`config.mk`:
```
export PLATFORM = ihp-sg13g2
export DESIGN_NAME = pipe_hazard_ctrl
export DESIGN_NICKNAME = d
export VERILOG_FILES = /design/src/rtl/pipe_hazard_ctrl_pkg.sv /design/src/rtl/pipe_hazard_ctrl_mc_timer.sv /design/src/rtl/pipe_hazard_ctrl.sv
export SDC_FILE = /design/constraint.sdc
export NUM_CORES = 1
export LEC_CHECK = 0
export BUFFER_PORTS_ARGS = -buffer_cell sg13g2_buf_2
export CAP_MARGIN = 10
export CORE_AREA = 18 18 81 84
export CTS_BUF_LIST = sg13g2_buf_4
export CTS_CLUSTER_DIAMETER = 40
export DETAILED_ROUTE_END_ITERATION = 6
export DIE_AREA = 0 0 99 102
export GPL_ROUTABILITY_DRIVEN = 1
export PLACE_DENSITY = 0.63
export SLEW_MARGIN = 0
export SYNTH_ARGS = -nofsm -noshare
export SYNTH_HDL_FRONTEND = slang
export SYNTH_SLANG_ARGS = --single-unit
```
`constraint.sdc`:
```
create_clock -name clk -period 1.23 [get_ports clk]
set_input_delay 0.123 -clock clk [delete_from_list [all_inputs] [get_ports clk]]
set_output_delay 0.123 -clock clk [all_outputs]
set_load 0.02 [all_outputs]
```
`src/rtl/pipe_hazard_ctrl_pkg.sv`:
```
// Shared types and default parameter values for the pipeline hazard controller.
// Consumers: pipe_hazard_ctrl (top) and mc_timer.
package pipe_hazard_ctrl_pkg;

  typedef enum logic [1:0] {
    IDLE = 2'd0,
    BUSY = 2'd1,
    DONE = 2'd2
  } mc_state_t;

  localparam int DEF_STAGES      = 5;
  localparam int DEF_EX_STAGE    = 2;
  localparam int DEF_FLUSH_STAGE = 1;
  localparam int DEF_MC_W        = 6;

endpackage

```
`src/rtl/pipe_hazard_ctrl_mc_timer.sv`:
```
// Multi-cycle op timer: holds the EX stage for mc_len cycles, then pulses done.
//   state | meaning
//   IDLE  | no op in flight; a non-zero mc_len with mc_start requests a stall now
//   BUSY  | op still occupying EX; cnt counts the remaining stall cycles
//   DONE  | release cycle; done pulses, no request, mc_start ignored
module mc_timer
  import pipe_hazard_ctrl_pkg::*;
#(
  parameter int MC_W = DEF_MC_W
) (
  input  logic            clk,
  input  logic            rst,
  input  logic            mc_start,
  input  logic [MC_W-1:0] mc_len,
  output logic            ex_req,
  output logic            busy,
  output logic            done
);

  mc_state_t       state;
  logic [MC_W-1:0] cnt;

  // The first stall cycle is the IDLE cycle that sees mc_start, so the
  // request there must be combinational.
  assign ex_req = ((state == IDLE) && mc_start && (mc_len != '0)) || (state == BUSY);

  always_ff @(posedge clk or negedge rst) begin
    if (!rst) begin
      state <= IDLE;
      cnt   <= '0;
      busy  <= 1'b0;
      done  <= 1'b0;
    end else begin
      busy <= 1'b0;
      done <= 1'b0;
      case (state)
        IDLE: begin
          if (mc_start && (mc_len != '0)) begin
            if (mc_len > MC_W'(1)) begin
              state <= BUSY;
              cnt   <= mc_len - MC_W'(1);
              busy  <= 1'b1;
            end else begin
              state <= DONE;
              done  <= 1'b1;
            end
          end
        end
        BUSY: begin
          if (cnt == MC_W'(1)) begin
            state <= DONE;
            cnt   <= '0;
            done  <= 1'b1;
          end else begin
            cnt  <= cnt - MC_W'(1);
            busy <= 1'b1;
          end
        end
        DONE: begin
          state <= IDLE;
        end
        default: begin
          state <= IDLE;
          cnt   <= '0;
        end
      endcase
    end
  end

endmodule

```
`src/rtl/pipe_hazard_ctrl.sv`:
```
// Pipeline stall/bubble/flush controller with a multi-cycle EX timer.
// Optional stall-cycle performance counter enabled by `define PIPE_PERF_CNT_EN.
module pipe_hazard_ctrl
  import pipe_hazard_ctrl_pkg::*;
#(
  parameter int STAGES      = DEF_STAGES,
  parameter int EX_STAGE    = DEF_EX_STAGE,
  parameter int FLUSH_STAGE = DEF_FLUSH_STAGE,
  parameter int MC_W        = DEF_MC_W
) (
  input  logic              clk,
  input  logic              rst,
  input  logic [STAGES-1:0] stall_req,
  input  logic              mc_start,
  input  logic [MC_W-1:0]   mc_len,
  input  logic              flush_req,
  input  logic              cnt_clr,
`ifdef PIPE_PERF_CNT_EN
  output logic [31:0]       stall_cnt,
`endif
  output logic [STAGES-1:0] stall,
  output logic [STAGES-1:0] bubble,
  output logic              mc_busy,
  output logic              mc_done
);

  logic              ex_req;
  logic              flush_pend;
  logic              flush_act;
  logic              flush_blocked;
  logic              flush_apply;
  logic              acc;
  logic [STAGES-1:0] ex_vec;
  logic [STAGES-1:0] eff_req;
  logic [STAGES-1:0] sfx;
  logic [STAGES-1:0] bubble_raw;
  logic [STAGES-1:0] stall_c;
  logic [STAGES-1:0] bubble_c;

  mc_timer #(.MC_W(MC_W)) u_mc_timer (
    .clk      (clk),
    .rst      (rst),
    .mc_start (mc_start),
    .mc_len   (mc_len),
    .ex_req   (ex_req),
    .busy     (mc_busy),
    .done     (mc_done)
  );

  always_comb begin
    ex_vec           = '0;
    ex_vec[EX_STAGE] = ex_req;
  end

  assign eff_req = stall_req | ex_vec;

  // Stage k stalls iff some stage at or above k requests; the bubble lands
  // on the first stage above the highest requester.
  always_comb begin
    acc = 1'b0;
    sfx = '0;
    for (int k = STAGES - 1; k >= 0; k--) begin
      acc    = acc | eff_req[k];
      sfx[k] = acc;
    end
    bubble_raw = '0;
    for (int k = 1; k < STAGES; k++) begin
      bubble_raw[k] = sfx[k-1] & ~sfx[k];
    end
  end

  assign flush_act     = flush_req | flush_pend;
  assign flush_blocked = sfx[FLUSH_STAGE];
  assign flush_apply   = flush_act & ~flush_blocked;

  // An applied flush leaves nothing stalled: stages >= FLUSH_STAGE have no
  // request by definition, and the younger ones are being squashed.
  always_comb begin
    stall_c  = sfx;
    bubble_c = bubble_raw;
    if (flush_apply) begin
      stall_c               = '0;
      bubble_c              = '0;
      bubble_c[FLUSH_STAGE] = 1'b1;
    end
  end

  assign stall  = rst ? stall_c  : '0;
  assign bubble = rst ? bubble_c : '0;

  always_ff @(posedge clk or negedge rst) begin
    if (!rst) begin
      flush_pend <= 1'b0;
    end else begin
      flush_pend <= flush_act & flush_blocked;
    end
  end

`ifdef PIPE_PERF_CNT_EN
  logic [31:0] stall_cnt_q;

  always_ff @(posedge clk or negedge rst) begin
    if (!rst) begin
      stall_cnt_q <= '0;
    end else if (cnt_clr) begin
      stall_cnt_q <= '0;
    end else if (stall[0] && (stall_cnt_q != 32'hFFFF_FFFF)) begin
      stall_cnt_q <= stall_cnt_q + 32'd1;
    end
  end

  assign stall_cnt = stall_cnt_q;
`else
  logic unused_cnt_clr;
  assign unused_cnt_clr = cnt_clr;
`endif

endmodule

```
==> results.toml, run 1 <==
[run_status]
status = "completed"

[worst_setup_path]
r2r_slack_ns = 0.19
r2r-end = "u_mc_timer.cnt[4]"
r2r_cells = 5
arrival_ns = 1.00
cp.depth = 6
endpoint = "stall[1]"
required_ns = 1.11
path_cells = "nand2b_1 > a21oi_2 > nor4_2 > buf_1 > nor2_1 > buf_2"
crit_slowest_cell = "dfrbpq_2"
setup.worst_path.start = "u_mc_timer.state[1]"
path_buf_inv = 2
cp_max_fo = 7
timing.rr.start = "u_mc_timer.state[0]"
path_class = "reg -> out"
critical-path-max-stage-delay_ns = 0.22
startpoint_type = "flip-flop"
cp_top_family = "simple AND/OR/NAND/NOR gates"
end_kind = "output port"

[grt]
grt_overflow_total = 0
grt.total_usage_pct = 4.088
grt_pass1_vias = 826
grt_max_degree = 9
antenna_found_initial = 0
grt_pass1_wl_um = 4543

[clock_network]
cts-root-buf = "buf_4"
cts_buffers = 3
clk_latency_ns = 0.17
cts-htree-levels = 1
clk_pin_slew_worst_paths_ns = 0.04
cts_tree = "built"
cts_setup_buffers = 0
cts_max_path_buffers = 2
cts_sinks = 11

[floorplanning]
start_util_pct = 35.25
rows = 17
die_x_um = 99
ioPinCount = 28
dieArea_um2 = 10100
die_h_um = 102
taps = 0
coreArea_um2 = 4010

[logic_synthesis]
synth_top_area_share_pct = 38.13
syn_area_um2 = 1413
ys_top_cells_by_count = "14 x nor2_1, 11 x dfrbpq_1, 8 x nand3_1, 6 x inv_1"
syn_area_per_cell_um2 = 14.13
synth_most_common_cell = "nor2_1"
ys_seq_area_share_pct = 38.13
synth_ff_type = "dfrbpq_1"
ys.warnings.count = 1
synth.distinct_cells = 29
syn_inst = 100
synth_area_leaders = "dfrbpq_1 38%, nor2_1 7.2%, nand3_1 5.1%"
yosysTopAreaCell = "dfrbpq_1"
yosys_register_bits = 11
synth_nets = 116

[detailed_routing]
drtIter0Drc = 57
postRouteAntennaNets = 0
via_per_inst = 5.948
vias = 797
drt_first_pass_iters = 4
routedWlPerCell_um = 20.89
drc = 0
drt_wl_total_um = 2799

[power]
internal_power_mw = 1.002
clkPwrFrac_pct = 11.7
power_density_nw_per_um2 = 815.7
p_leak_nw = 148.7
p_comb_share_pct = 34.8
swShare_pct = 28.86
switching_power_mw = 0.4067
pwr-share-seq_pct = 53.4
max-vdd-ir-drop_mv = 6.973

[sta]
timing.fmax_mhz = 893.8
drv_fanout = 0
maxSlewViolCount = 0
clock_skew_ns = 0.002978
grt_setup_unrepaired = "false"
setup_viol = 0
fin_setup_tns_ns = 0
min_period_over_period_pct = 90.96
finalHoldViolCount = 0
relSlewSlack_pct = 89.27
worst_slew_pin_slew_ns = 0.2690
min_period_ns = 1.119

[placed_design]
dp_hpwl_um = 2331
place_inst = 130
place_congestion = 0.5538
portBuffers = 25

[flow_run]
maxCapViolations = 0

[final_layout]
drive_gt1_share_pct = 26.87
antenna_cells = 0
syn_to_final_growth_pct = 22.21
final_util_pct = 43.08
final_nets = 151
final_cell_count_no_fill = 134

[worst_hold_path]
hp-class = "in -> reg"
==> layout make-up <==
type | count | area [um2]
Multi-Input combinational cell | 80 | 820.1
Tie cell | 1 | 7.258
Clock inverter | 1 | 5.443
Sequential cell | 11 | 540.7
Fill cell | 261 | 2283
Inverter | 6 | 32.66
Timing Repair Buffer | 32 | 277.6
Clock buffer | 3 | 43.55
==> power by group through the flow <==
stage | clock network, mW | registers [mW] | logic [mW]
6_report | 0.165 | 0.753 | 0.491
5_1_grt | 0.184 | 0.769 | 0.549
4_1_cts | 0.173 | 0.754 | 0.490
3_5_place_dp | 0 | 0.759 | 0.486
3_3_place_gp | 0 | 0.756 | 0.477
2_1_floorplan | 0 | 0.754 | 0.354
==> repair_timing <==
item                                    in CTS  in global routing
hold buffers                                 0                  0
resized for setup                            0                  2
endpoints found under the setup margin       0                  4
==> cell families (layout without fill, tap and decap cells) <==
logic type                after synthesis  in the layout  share of synthesized area, %
and+or+nand+nor                        61             61                         41.47
AOI/OAI and AO/OA                      14             14                         10.39
DFF                                    11             11                         38.13
buffers and inverters                   8             42                         3.851
xor gates and xnor gates                3              3                         3.081
muxes                                   2              2                         2.568
other                                   1              1                        0.5135
==> per-layer routing <==
| metal | global-route usage (%) | part of all wire, % | wire, um |
|---|---|---|---|
| Metal5 | 0 | 0 | 0 |
| Metal4 | 0 | 1.1 | 31 |
| Metal3 | 6.689 | 47 | 1305 |
| Metal2 | 9.967 | 52 | 1462 |
==> worst register-to-register path: cells and delay by family, from the launching register on <==
kind                   cells  stage delay [ns]
AO/OA/AOI/OAI              2             0.29
buffers and inverters      1             0.11
flip-flops                 1             0.21
AND/OR/NAND/NOR            2             0.31
==> stage by stage <==
stage	area, um2	hold slack, ns	power, mW	setup slack (ns)
finish	1727	0.1660	1.409	0.1111
global route	1727	0.1728	1.502	0.03029
CTS	1718	0.1634	1.417	0.02999
detailed placement	1669	0.3149	1.245	0.1338
global placement	1669	0.3108	1.233	0.1711
floorplan	1413	0.2200	1.108	0.2393
==> sequential cells by signal, summed over array words and instances, names as in the netlist <==
name              flops
u_mc_timer.busy       1
flush_pend            1
u_mc_timer.state      2
u_mc_timer.done       1
u_mc_timer.cnt        6
==> worst min-delay path by stage <==
stage | endpoint | cells past startpoint | start
after floorplan | flush_pend | 0 | rst
after global placement | u_mc_timer.state[1] | 1 | u_mc_timer.state[1]
after detailed placement | u_mc_timer.state[1] | 1 | u_mc_timer.state[1]
after CTS | u_mc_timer.cnt[5] | 3 | mc_len[5]
after global routing | flush_pend | 3 | flush_req
final | u_mc_timer.cnt[5] | 3 | mc_len[5]
==> cells in the final DEF, fill, tap and decap left out, types with 2 or more instances in the layout <==
cell	count
a21o_1	3
a21oi_1	5
a22oi_1	2
and2_1	4
and3_1	3
buf_1	7
buf_2	25
buf_4	3
dfrbpq_1	10
inv_1	7
mux2_1	2
nand2_1	4
nand2b_1	5
nand3_1	8
nand4_1	2
nor2_1	14
nor2b_1	4
nor3_1	4
nor4_1	3
nor4_2	2
o21ai_1	3
or2_1	2
or2_2	2
xor2_1	2
(Power assumes the default switching activity.)
==> inputs of run 2 (changes only) <==
--- a/constraint.sdc
+++ b/constraint.sdc
@@ -3,2 +3,2 @@
 set_output_delay 0.123 -clock clk [all_outputs]
-set_load 0.02 [all_outputs]
+set_load 0.1 [all_outputs]
==> results.toml, run 2 (same netlist as run 1, synthesis figures left out) <==
[run_status]
status = "completed"

[final_layout]
regMostFlops = "u_mc_timer.cnt"
syn_to_final_growth_pct = 36.46
final_cell_count_no_fill = 145
antenna_cells = 0
final_nets = 162
design_area_um2 = 1929
final_util_pct = 48.10
final_cell_mix = "22 x buf_2, 17 x buf_1, 12 x nor2_1"
reg_top3 = "u_mc_timer.cnt x6, u_mc_timer.state x2"
drive_gt1_share_pct = 31.03
largest_reg_flops = 6
final_common_cell = "buf_2"

[sta]
timing.fmax_mhz = 825.3
grt_setup_unrepaired = "true"
setup_ws_ns = 0.01837
drv_fanout = 0
setup_viol = 0
relSlewSlack_pct = 90.18
min_period_ns = 1.212
finalHoldViolCount = 0
worst_slew_pin_slew_ns = 0.2463
maxSlewViolCount = 0
clock_skew_ns = 0.003625
min_period_over_period_pct = 98.51

[power]
p_leak_nw = 140.3
power_density_nw_per_um2 = 804.2
p_total_mw = 1.551
max-vdd-ir-drop_mv = 4.764

[worst_setup_path]
r2r_slack_ns = 0.14
r2r_cells = 9
arrival_ns = 1.09
crit_slowest_cell = "and3_2"
path_cells = "nor2b_2 > or2_2 > nor4_2 > and3_2 > buf_16"
startpoint_type = "flip-flop"
end_kind = "output port"
cp_max_fo = 3
required_ns = 1.11
path_buf_inv = 1
cp_top_family = "simple AND/OR/NAND/NOR gates"
path_class = "reg -> out"
critical-path-max-stage-delay_ns = 0.21
cp.depth = 5

[detailed_routing]
wl_metal4_um = 49
routedLengthmetal2_um = 1669
postRouteAntennaNets = 0
drtIter0Drc = 74
via_per_inst = 5.621
drt_first_pass_iters = 4
routedWlPerCell_um = 20.59
metal3_length_um = 1266
drc = 0
vias = 815
drt_wl_total_um = 2985

[floorplanning]
die_x_um = 99
taps = 0
die_h_um = 102
dieArea_um2 = 10100
coreArea_um2 = 4010
rows = 17
ioPinCount = 28
start_util_pct = 35.25

[clock_network]
clk_pin_slew_worst_paths_ns = 0.04
cts_max_path_buffers = 2
postCtsHoldBufs = 0
cts-root-buf = "buf_4"
cts_tree = "built"
cts_sinks = 11
cts-htree-levels = 1
cts_buffers = 3
clk_latency_ns = 0.17

[grt]
grt_max_degree = 9
grt_pass1_wl_um = 4968
antenna_found_initial = 0
grt_overflow_total = 0
grt.total_usage_pct = 4.380
grt_pass1_vias = 876

[worst_hold_path]
hp-class = "in -> reg"
min_path_cells = 3

[placed_design]
portBuffers = 25
place_congestion = 0.5428
placed_cell_area_um2 = 1773
dp_hpwl_um = 2459
place_inst = 131
place_ws_ns = 0.08365

[flow_run]
maxCapViolations = 0
==> run 2: repair_timing <==
action / 4_1_cts / 5_1_grt
pin swaps: 2 / 4
endpoints found under the setup margin: 3 / 7
resized for setup: 6 / 2
setup buffers: 7 / 4
==> run 2: worst paths after layout <==
| path | from | to |
|---|---|---|
| setup / recovery | u_mc_timer.state[0] | bubble[1] |
| hold / removal | flush_req | flush_pend |
| setup reg to reg | u_mc_timer.state[0] | flush_pend |
| hold reg to reg | u_mc_timer.state[1] | u_mc_timer.done |
| max in group asynchronous | rst | u_mc_timer.cnt[0] |
| min in group asynchronous | rst | u_mc_timer.done |
==> run 2: power by group <==
part | switching (mW) | total, mW | internal [mW]
Combinational | 0.373 | 0.638 | 0.264
Sequential | 0.0666 | 0.746 | 0.679
Clock | 0.0756 | 0.168 | 0.0921
==> run 2: layout make-up <==
| class | instances | area, um2 |
|---|---|---|
| fillers | 253 | 2081 |
| multi-input cells | 80 | 845.5 |
| flip-flops and latches | 11 | 542.5 |
| repair buffers | 43 | 451.8 |
| clock buffers | 3 | 43.55 |
| inverters | 6 | 32.66 |
| tie cells | 1 | 7.258 |
| clock inverters | 1 | 5.443 |
==> run 2: worst reg2reg max path, stage by stage, from the launching register on <==
cell      delay (ns)
dfrbpq_2        0.19
nor2b_2         0.08
or2_2           0.15
nor4_2          0.20
buf_1           0.11
buf_1           0.06
buf_1           0.06
buf_1           0.06
buf_1           0.06
nor2_1          0.03
==> run 2: metrics by stage <==
stage               TNS [ns]  hold slack (ns)
detailed placement         0           0.3154
CTS                        0           0.1657
global route        -0.04141           0.1642
finish                     0           0.1640
global placement           0           0.3157
floorplan           -0.06628           0.2200
==> run 2: layer usage <==
layer	global-route usage, %	share of wire, %
Metal3	6.763	42
Metal5	0	0
Metal2	11.19	56
Metal4	0	1.6
==> inputs of run 3 (changes only) <==
- PLACE_DENSITY: 0.63 -> not set
- PLACE_DENSITY_LB_ADDON: not set -> 0.2
==> results.toml, run 3 (same netlist as run 1, synthesis figures left out) <==
[sta]
grt_setup_unrepaired = "true"
maxSlewViolCount = 0
clock_skew_ns = 0.006400
timing.fmax_mhz = 854.0
relSlewSlack_pct = 87.99
min_period_over_period_pct = 95.19
drv_fanout = 0
setup_ws_ns = 0.05911
setup_viol = 0
min_period_ns = 1.171
worst_slew_pin_slew_ns = 0.3012
finalHoldViolCount = 0

[grt]
grt_pass1_wl_um = 4860
grt.total_usage_pct = 4.318
grt_max_degree = 9
antenna_found_initial = 0
grt_overflow_total = 0
grt_pass1_vias = 808

[placed_design]
portBuffers = 25
dp_hpwl_um = 2532
place_ws_ns = 0.1025
place_congestion = 0.5296
placed_cell_area_um2 = 1780

[detailed_routing]
via_per_inst = 5.750
drc = 0
vias = 782
drt_wl_total_um = 3043
drtIter0Drc = 37
drt_first_pass_iters = 4
routedWlPerCell_um = 22.38
postRouteAntennaNets = 0

[power]
p_comb_share_pct = 40.0
internal_power_mw = 1.018
clkPwrFrac_pct = 11.0
max-vdd-ir-drop_mv = 5.175
p_leak_nw = 142.7
p_total_mw = 1.543
swShare_pct = 34.05
power_density_nw_per_um2 = 823.4
pwr-share-seq_pct = 49.0
switching_power_mw = 0.5255

[worst_setup_path]
cp_max_fo = 5
end_kind = "output port"
path_cells = "nor2b_2 > or2_2 > nor3_1 > a21oi_2 > buf_2"
crit_slowest_cell = "dfrbpq_2"
path_buf_inv = 1
critical-path-max-stage-delay_ns = 0.21
path_class = "reg -> out"
arrival_ns = 1.05
cp_top_family = "simple AND/OR/NAND/NOR gates"
setup.worst_path.start = "u_mc_timer.state[0]"
timing.rr.start = "u_mc_timer.state[0]"
required_ns = 1.11
startpoint_type = "flip-flop"

[clock_network]
postCtsHoldBufs = 0
cts_setup_buffers = 0
cts_buffers = 3
cts-htree-levels = 1
clk_pin_slew_worst_paths_ns = 0.04
clk_latency_ns = 0.17
cts_max_path_buffers = 2
cts_tree = "built"
cts-root-buf = "buf_4"
cts_sinks = 11

[floorplanning]
start_util_pct = 35.25
rows = 17
taps = 0
die_h_um = 102
ioPinCount = 28
coreArea_um2 = 4010
die_x_um = 99
dieArea_um2 = 10100

[final_layout]
drive_gt1_share_pct = 33.82
final_nets = 153
reg_top3 = "u_mc_timer.cnt x6, u_mc_timer.state x2"
syn_to_final_growth_pct = 32.61
final_common_cell = "buf_2"
design_area_um2 = 1874
final_cell_mix = "20 x buf_2, 12 x nor2_1, 9 x dfrbpq_1, 9 x buf_1, 8 x nand3_1"
antenna_cells = 0
largest_reg_flops = 6
regMostFlops = "u_mc_timer.cnt"

[worst_hold_path]
worstHoldStart = "flush_req"
hp-class = "in -> reg"

[flow_run]
maxCapViolations = 0

[run_status]
status = "completed"
## run 3: worst reg2reg max path, delay by kind of cell, from the launching register on
family / cells / stage delay [ns]
buffers and inverters: 1 / 0.10
DFF: 1 / 0.21
AOI/OAI and AO/OA: 2 / 0.31
and+or+nand+nor: 2 / 0.31
## run 3: power groups by stage
| stage | clock network [mW] | registers (mW) | logic (mW) |
|---|---|---|---|
| floorplan | 0 | 0.812 | 0.403 |
| global placement | 0 | 0.754 | 0.586 |
| detailed placement | 0 | 0.759 | 0.599 |
| CTS | 0.170 | 0.754 | 0.607 |
| global route | 0.180 | 0.776 | 0.681 |
| finish | 0.169 | 0.756 | 0.618 |
## run 3: metal layers
layer   vias up  wire (um)  GRT usage, %
Metal5        -          0             0
Metal4        0         73             0
Metal3       14       1190         6.466
Metal2      341       1780         11.28
Metal1      427          -             -
## run 3: worst paths after layout
check	end	slack (ns)	cells after the start
min in group asynchronous	u_mc_timer.cnt[5]	0.30	2
hold / removal	flush_pend	0.16	3
max in group asynchronous	u_mc_timer.state[1]	0.64	3
hold reg to reg	u_mc_timer.state[1]	0.29	1
setup / recovery	stall[0]	0.06	5
setup reg to reg	u_mc_timer.cnt[4]	0.18	5
## run 3: metrics by stage
step	std cells	setup TNS, ns	hold WS [ns]	utilization, %
final	136	0	0.1643	46.74
after global routing	136	-0.006534	0.1703	46.74
after CTS	136	-0.004005	0.1633	46.02
after detailed placement	132	0	0.3128	44.39
after global placement	132	0	0.3108	44.39
after floorplan	100	-0.06628	0.2200	-
## run 3: area by class of cell
cell class,instances,area [um2]
inverter,6,32.66
clock buffer,3,43.55
fill,261,2136
tie,1,7.258
clock inverter,1,5.443
sequential,11,542.5
multi-input combinational,80,852.8
timing repair buffer,34,390.1
## run 3: what timing repair did
action,CTS,global route
gates resized for setup,4,7
hold endpoints to repair,0,0
pin swaps,0,1
setup endpoints to repair,4,6
